<file path="src/rtl/window_pkg.sv">
// Shared constants and types for the window packer.
//   DATA_W_DEF / K_DEF : default pixel width and window side
//   SLOT_W             : width of fill index and slot index (covers K*K-1 for K up to 7)
//   out_state_t        : output-register occupancy state
package window_pkg;

  localparam int unsigned DATA_W_DEF = 8;
  localparam int unsigned K_DEF      = 3;
  localparam int unsigned SLOT_W     = 6;

  typedef enum logic {
    OUT_EMPTY,
    OUT_FULL
  } out_state_t;

endpackage

</file>
<file path="src/rtl/window_slot_map.sv">
// Combinational fill-index to slot mapping.
//   idx       : fill index of the arriving pixel (0..K*K-1)
//   col_major : 0 = row-major (slot = idx), 1 = column-major (idx = c*K + r -> slot r*K + c)
//   slot      : destination slot in the packed window
module window_slot_map
  import window_pkg::*;
#(
  parameter int unsigned K = K_DEF
) (
  input  logic [SLOT_W-1:0] idx,
  input  logic              col_major,
  output logic [SLOT_W-1:0] slot
);

  int unsigned idx_i;
  int unsigned row;
  int unsigned col;

  always_comb begin
    idx_i = 32'(idx);
    row   = idx_i % K;
    col   = idx_i / K;
    slot  = col_major ? SLOT_W'(row * K + col) : idx;
  end

endmodule

</file>
<file path="src/rtl/window_packer.sv">
// Serial pixel stream to packed KxK window.
//   clk, rst_n            : clock, asynchronous active-low reset
//   in_valid/in_ready     : pixel handshake, in_data carries the pixel
//   col_major             : arrival order, sampled on the first pixel of each window
//   flush                 : discard the partial window, drop any pixel this cycle
//   win_valid/win_ready   : window handshake, win_data carries K*K pixels (slot 0 at LSBs)
//   busy                  : partial window in progress
//   win_cnt               : windows emitted (wrapping)
module window_packer
  import window_pkg::*;
#(
  parameter int unsigned DATA_W = DATA_W_DEF,
  parameter int unsigned K      = K_DEF,
  parameter int unsigned CNT_W  = 16
) (
  input  logic                  clk,
  input  logic                  rst_n,
  input  logic                  in_valid,
  input  logic [DATA_W-1:0]     in_data,
  output logic                  in_ready,
  input  logic                  col_major,
  input  logic                  flush,
  output logic                  win_valid,
  input  logic                  win_ready,
  output logic [K*K*DATA_W-1:0] win_data,
  output logic                  busy,
  output logic [CNT_W-1:0]      win_cnt
);

  localparam int unsigned NPIX  = K * K;
  localparam int unsigned WIN_W = NPIX * DATA_W;
  localparam logic [SLOT_W-1:0] LAST_IDX = SLOT_W'(NPIX - 1);

  logic [SLOT_W-1:0] idx;
  logic [SLOT_W-1:0] slot;
  logic              mode_q;
  logic              mode_eff;
  logic              last;
  logic              accept;
  logic [WIN_W-1:0]  asm_q;
  logic [WIN_W-1:0]  filled;
  out_state_t        out_state;

  assign last      = (idx == LAST_IDX);
  // First pixel of a window uses the live mode; the rest use the latched one.
  assign mode_eff  = (idx == '0) ? col_major : mode_q;
  // Only the final pixel can stall, and only while the output register is still occupied.
  assign in_ready  = !flush && !(last && win_valid && !win_ready);
  assign accept    = in_valid && in_ready;
  assign win_valid = (out_state == OUT_FULL);
  assign busy      = (idx != '0);

  window_slot_map #(
    .K(K)
  ) u_slot_map (
    .idx      (idx),
    .col_major(mode_eff),
    .slot     (slot)
  );

  // Assembly register with the current pixel merged in; feeds both the
  // assembly update and the output copy so the last pixel lands in the window.
  always_comb begin
    filled = asm_q;
    filled[slot*DATA_W +: DATA_W] = in_data;
  end

  always_ff @(posedge clk or negedge rst_n) begin
    if (!rst_n) begin
      idx    <= '0;
      mode_q <= 1'b0;
      asm_q  <= '0;
    end else if (flush) begin
      idx <= '0;
    end else if (accept) begin
      asm_q <= filled;
      if (idx == '0) begin
        mode_q <= col_major;
      end
      idx <= last ? '0 : idx + SLOT_W'(1);
    end
  end

  // Output register FSM; a completing window wins over a plain drain so a
  // same-cycle drain and refill keeps win_valid high.
  always_ff @(posedge clk or negedge rst_n) begin
    if (!rst_n) begin
      out_state <= OUT_EMPTY;
      win_data  <= '0;
      win_cnt   <= '0;
    end else begin
      case (out_state)
        OUT_EMPTY: begin
          if (accept && last) begin
            win_data  <= filled;
            win_cnt   <= win_cnt + CNT_W'(1);
            out_state <= OUT_FULL;
          end
        end
        OUT_FULL: begin
          if (accept && last) begin
            win_data  <= filled;
            win_cnt   <= win_cnt + CNT_W'(1);
          end else if (win_ready) begin
            out_state <= OUT_EMPTY;
          end
        end
        default: out_state <= OUT_EMPTY;
      endcase
    end
  end

endmodule

</file>
<file path="config.mk">
export PLATFORM = ihp-sg13g2
export DESIGN_NAME = window_packer
export DESIGN_NICKNAME = d
export VERILOG_FILES = /design/src/rtl/window_pkg.sv /design/src/rtl/window_slot_map.sv /design/src/rtl/window_packer.sv
export SDC_FILE = /design/constraint.sdc
export NUM_CORES = 1
export LEC_CHECK = 0
export BUFFER_PORTS_ARGS = -buffer_cell sg13g2_buf_2
export CAP_MARGIN = 0
export CORE_ASPECT_RATIO = 0.5
export CORE_MARGIN = 20
export CORE_UTILIZATION = 57
export CTS_BUF_LIST = sg13g2_buf_8
export CTS_CLUSTER_DIAMETER = 80
export DETAILED_ROUTE_END_ITERATION = 7
export PLACE_DENSITY = 0.94
export SYNTH_ARGS = -nofsm -noshare
export SYNTH_HDL_FRONTEND = slang
export SYNTH_SLANG_ARGS = --single-unit
</file>
<file path="constraint.sdc">
create_clock -name clk -period 2.3 [get_ports clk]
set_clock_uncertainty 0.15 [all_clocks]
set_input_delay 0.46 -clock clk [delete_from_list [all_inputs] [get_ports clk]]
set_output_delay 0.46 -clock clk [all_outputs]
set_load 0.01 [all_outputs]
</file>
==> results of run 1 <==
[stage by stage]
| step | total power [mW] | instances | setup slack [ns] | setup TNS (ns) |
|---|---|---|---|---|
| after floorplan | 4.40 | 466 | 0.503 | 0 |
| after global placement | 4.50 | 591 | 0.164 | 0 |
| after detailed placement | 4.53 | 591 | -0.0181 | -0.0439 |
| after CTS | 6.93 | 642 | 0.0318 | 0 |
| after global routing | 7.09 | 644 | 0.0800 | 0 |
| final | 6.95 | 644 | 0.121 | 0 |
[cells in the final DEF, fill, tap and decap left out, types with 10 or more instances in the layout]
| master | Yosys | final |
|---|---|---|
| buf_1 | 4 | 56 |
| buf_2 | 19 | 108 |
| buf_8 | 10 | 49 |
| dfrbpq_1 | 160 | 160 |
| mux2_1 | 138 | 138 |
| nand2_1 | 16 | 14 |
| nand3_1 | 14 | 14 |
| nor2_1 | 15 | 15 |
| o21ai_1 | 10 | 10 |
| xnor2_1 | 14 | 14 |
[critical path, stage by stage (launching register included)]
cell and delay, ns:
dfrbpq_1 0.24, buf_1 0.17, nor2_1 0.10, a22oi_1 0.12
a21oi_2 0.09, or4_1 0.22, a221oi_1 0.16, buf_2 0.13
nand4_1 0.23, buf_1 0.26, mux2_1 0.19
[sequential cells by signal, summed over array words and instances (netlist names)]
| name | count |
|---|---|
| asm_q | 64 |
| idx | 6 |
| mode_q | 1 |
| win_cnt | 16 |
| win_data | 72 |
| win_valid | 1 |
[power by group]
part | internal (mW) | switching [mW] | total (mW)
sequential | 4.11 | 0.114 | 4.22
combinational | 0.158 | 0.153 | 0.311
clock | 1.56 | 0.856 | 2.41
[metal layers]
metal / vias to the layer above / GRT usage [%] / wire length [um]
Metal1: 2115 / - / -
Metal2: 2162 / 24.8 / 13900
Metal3: 176 / 12.9 / 9520
Metal4: 4 / 0.632 / 1150
Metal5: - / 0 / 29
[cell type report]
cell class / count / share of cell area [%]
clock buffers: 49 / 8.11
inverters: 8 / 0.344
multi-input cells: 261 / 26.6
flip-flops and latches: 160 / 55.0
repair buffers: 166 / 9.93
[cells by family (layout without fill, tap and decap cells)]
family	count (synthesis)	in the layout	synth area share, %
multiplexers	138	138	20.5
XOR/XNOR	21	21	2.50
AO/OA/AOI/OAI	24	24	1.99
AND/OR/NAND/NOR	78	78	6.02
buffers and inverters	45	223	4.71
flip-flops	160	160	64.2
[final timing paths]
kind / from / slack [ns] / to
max in group asynchronous: rst_n / 1.07 / win_data[37]
hold / removal: win_cnt[15] / 0.13 / win_cnt[15]
hold reg to reg: win_cnt[15] / 0.13 / win_cnt[15]
setup / recovery: idx[2] / 0.12 / asm_q[47]
min in group asynchronous: rst_n / 0.28 / asm_q[27]
setup reg to reg: idx[2] / 0.12 / asm_q[47]
[repair_timing]
action	CTS	global route
hold buffers	0	0
resized for setup	0	2
setup buffers	2	2
endpoints found under the hold margin	0	0
setup endpoints to repair	14	32
pin swaps	2	1
==> results.toml, run 1 <==
[status]
status = "complete, but fails checks"
failed_checks = "fanout limit"

[place]
dp_hpwl_mm = 16.4
postPlaceCellArea_sq_um = 13000
place_congestion = 0.504
port_buffers = 104

[clocking]
clock-sinks = 160
ctsRootBufferMaster = "buf_8"
tritoncts = "done"
path_clk_slew_ns = 0.03
insertion_delay_ns = 0.30
numCtsBuffers = 49
htreeDepth = 5
clockBufferDepth = 3

[synthesis]
ys_top_cells_by_count = "160 x dfrbpq_1, 138 x mux2_1, 19 x buf_2"
synth_area_leader_cell = "dfrbpq_1"
synthDominantCellAreaShare_pct = 64.2
synthesis.nets = 480
synth-seq-cells = 160
synthFlopType = "dfrbpq_1"
seq_area_frac_synth_pct = 64.2
yosysMostFrequentCell = "dfrbpq_1"
syn_avg_cell_area_sq_um = 26.2
ys_warn_count = 1
synth.distinct_cells = 35
synth_area_leaders = "dfrbpq_1 64%, mux2_1 21%, buf_8 1.9%, xnor2_1 1.7%, buf_2 1.4%"
netlist_area_sq_um = 12200
netlist_instances = 466

[sta]
hold_violations = 0
drv_slew = 0
setup_viol = 0
timing.hold.ws_ns = 0.131
relSlewSlack_pct = 87.8
fmax_ghz = 0.459
worst_pin_slew_ns = 0.306
timing.final.crit_share_pct = 94.7
period_needed_ns = 2.18
drv_fanout = 1
rsz0062_at_grt = "no"

[detailed_routing]
dr_total_vias = 4457
drt-initial-drc-count = 299
drt-pass1-iter-count = 4
ant_nets = 0
drc_errors = 0
routed_wl_mm = 24.6
wl_per_cell_um = 38.3
via_per_inst = 6.92

[cells_and_area]
final_area_sq_um = 14300
fill_cells = 762
multiInputGateArea_sq_um = 3790
regArea_sq_um = 7840
nNetsFinal = 660
area_growth_pct = 16.8
final_util_pct = 70.3
drive_above_1_share_pct = 26.7
antenna_cells = 0

[grt]
antenna_found_initial = 0
grt_max_degree = 17
gr-total-overflow = 0
grt_first_pass_wirelength_mm = 36.3
grt_pass1_vias = 4702
gr-usage-all-layers_pct = 9.13

[power_and_ir_drop]
vdd_drop_max_mv = 3.65
leakagePower_nw = 503
powerDensity_nw_per_um2 = 488

[critical_path]
start_kind = "flip-flop"
cp_data_required_time_ns = 2.33
cp.arrival_ns = 2.21
cp-end-kind = "flip-flop"
reg2reg_depth = 10
worstPathMaxFanout = 8
crit_type = "flip-flop to flip-flop"

[die]
die_h_um = 143
ios = 105
taps = 0
die_area_sq_um = 35400
rows = 26
core_area_sq_um = 20300
initial_utilization_pct = 60.1
die_w_um = 247

[worst_hold_path]
hold-path-cell-count = 1
min_path_type = "flip-flop to flip-flop"

[run]
cap_viol_max_count = 0
Note: power is estimated with default switching activity, not from simulation.
==> run 2: changes to the inputs <==
--- a/config.mk
+++ b/config.mk
@@ -9,11 +9,11 @@
 export CAP_MARGIN = 0
 export CORE_ASPECT_RATIO = 0.5
 export CORE_MARGIN = 20
-export CORE_UTILIZATION = 57
+export CORE_UTILIZATION = 35
 export CTS_BUF_LIST = sg13g2_buf_8
 export CTS_CLUSTER_DIAMETER = 80
 export DETAILED_ROUTE_END_ITERATION = 7
-export PLACE_DENSITY = 0.94
+export PLACE_DENSITY = 0.66
 export SYNTH_ARGS = -nofsm -noshare
 export SYNTH_HDL_FRONTEND = slang
 export SYNTH_SLANG_ARGS = --single-unit
==> run 2 against run 1 <==
  * The run still ends with fanout limit unresolved
  * Sequential cell count unchanged
  * Fmax grew 5.1%
  * Clock-buffer cell count unchanged
  * Via count is 9.8% lower
  * Critical path type unchanged
  * Sequential share of layout area about the same
  * Largest power group unchanged
  * Design area about the same
==> results.toml, run 2 (synthesized netlist as in run 1, its figures left out) <==
[clocking]
tritoncts = "done"
clockBufferDepth = 3
cts_resized = 0
htreeDepth = 5
insertion_delay_ns = 0.30
postCtsHoldBufs = 0
path_clk_slew_ns = 0.03
numCtsBuffers = 49
ctsRootBufferMaster = "buf_8"
clock-sinks = 160

[die]
taps = 0
rows = 34
ios = 105
die_h_um = 172
initial_utilization_pct = 36.0
die_w_um = 304
core_area_sq_um = 33900
die_area_sq_um = 52300

[cells_and_area]
instances_no_fill = 648
layout_top_registers = "win_data (72), asm_q (64), win_cnt (16)"
final_cell_mix = "160 x dfrbpq_1, 138 x mux2_1, 109 x buf_2"
regMostFlops = "win_data"
area_growth_pct = 16.9
final_area_sq_um = 14300
nNetsFinal = 664
drive_above_1_share_pct = 26.1
antenna_cells = 0
layout_commonest_cell = "dfrbpq_1"
largest_register_ffs = 72
final_util_pct = 42.1

[grt]
grt_pass1_vias = 4432
antenna_found_initial = 0
grt_first_pass_wirelength_mm = 32.8
gr-usage-all-layers_pct = 5.46
grt_max_degree = 17
gr-total-overflow = 0

[sta]
drv_fanout = 1
fmax_ghz = 0.482
drv_slew = 0
period_needed_ns = 2.07
relSlewSlack_pct = 87.0
timing.hold.ws_ns = 0.139
timing.final.crit_share_pct = 90.2
hold_violations = 0
setup_viol = 0
setup_tns_ns = 0
setup_ws_ns = 0.226
rsz0062_at_grt = "no"
worst_pin_slew_ns = 0.325

[critical_path]
cp_data_required_time_ns = 2.33
cp.arrival_ns = 2.11
r2r_start = "idx[2]"
r2r-end = "asm_q[59]"
start_kind = "flip-flop"
crit_type = "flip-flop to flip-flop"
worstPathMaxFanout = 8
cp-end-kind = "flip-flop"
r2r_slack_ns = 0.23
reg2reg_depth = 11

[place]
dp_hpwl_mm = 16.3
postPlaceCellArea_sq_um = 13100
post-place-cells = 596
place_ws_ns = 0.124
place_congestion = 0.469
port_buffers = 104

[detailed_routing]
drt-pass1-iter-count = 4
dr_total_vias = 4022
dr_wl_metal3_mm = 8.69
drt-initial-drc-count = 144
metal4WireLength_um = 183
ant_nets = 0
drc_errors = 0
wl_metal2_mm = 12.9
wl_per_cell_um = 33.8
routed_wl_mm = 21.9
via_per_inst = 6.21

[power_and_ir_drop]
leakagePower_nw = 1330
p_total_mw = 6.89
vdd_drop_max_mv = 9.59
powerDensity_nw_per_um2 = 483

[run]
cap_viol_max_count = 0

[status]
status = "complete, but fails checks"
failed_checks = "fanout limit"

[worst_hold_path]
holdCritStartpoint = "win_cnt[6]"
whs_endpoint = "win_cnt[6]"
hold-path-cell-count = 1
min_path_type = "flip-flop to flip-flop"
[run 2: cell count changes in the layout (fill, tap and decap cells not counted), sizes merged]
cell,change
buf,+4
[run 2: metal layers]
metal	up-vias	track usage, %	share of wire (%)
Metal5	-	0	0.26
Metal4	4	0	0.84
Metal2	1850	14.6	59
Metal3	46	8.05	40
Metal1	2122	-	-
[run 2: final cells by class]
type,count,area [sq um]
Sequential cell,160,7840
Multi-Input combinational cell,261,3790
Inverter,8,49.0
Clock buffer,49,1160
Fill cell,1950,19600
Timing Repair Buffer,170,1430
[run 2: worst max-delay path, cell delays in order, from the launching register on]
cell and delay, ns:
dfrbpq_1 0.24, buf_1 0.17, nor2_1 0.10, a22oi_1 0.11, a21oi_2 0.08, or4_1 0.22
a221oi_1 0.16, buf_2 0.14, buf_1 0.09, nand4_1 0.12, buf_1 0.21, mux2_1 0.18
[run 2: how the worst max path moves through the flow]
stage	from	to	slack [ns]	cells after the start
2_1_floorplan	flush	asm_q[56]	0.50	9
3_3_place_gp	idx[2]	asm_q[35]	0.20	8
6_report	idx[2]	asm_q[59]	0.23	11
3_5_place_dp	idx[2]	asm_q[16]	0.12	8
5_1_grt	idx[2]	asm_q[56]	0.10	11
4_1_cts	idx[2]	asm_q[32]	0.12	8
[run 2: power breakdown]
group / switching [mW] / internal (mW) / total (mW)
logic: 0.130 / 0.157 / 0.288
clock network: 0.829 / 1.56 / 2.39
registers: 0.102 / 4.11 / 4.21
total: 1.06 / 5.82 / 6.89
[run 2: timing repair]
item	4_1_cts	5_1_grt
endpoints found under the hold margin	0	0
setup endpoints to repair	0	19
setup buffers	0	3
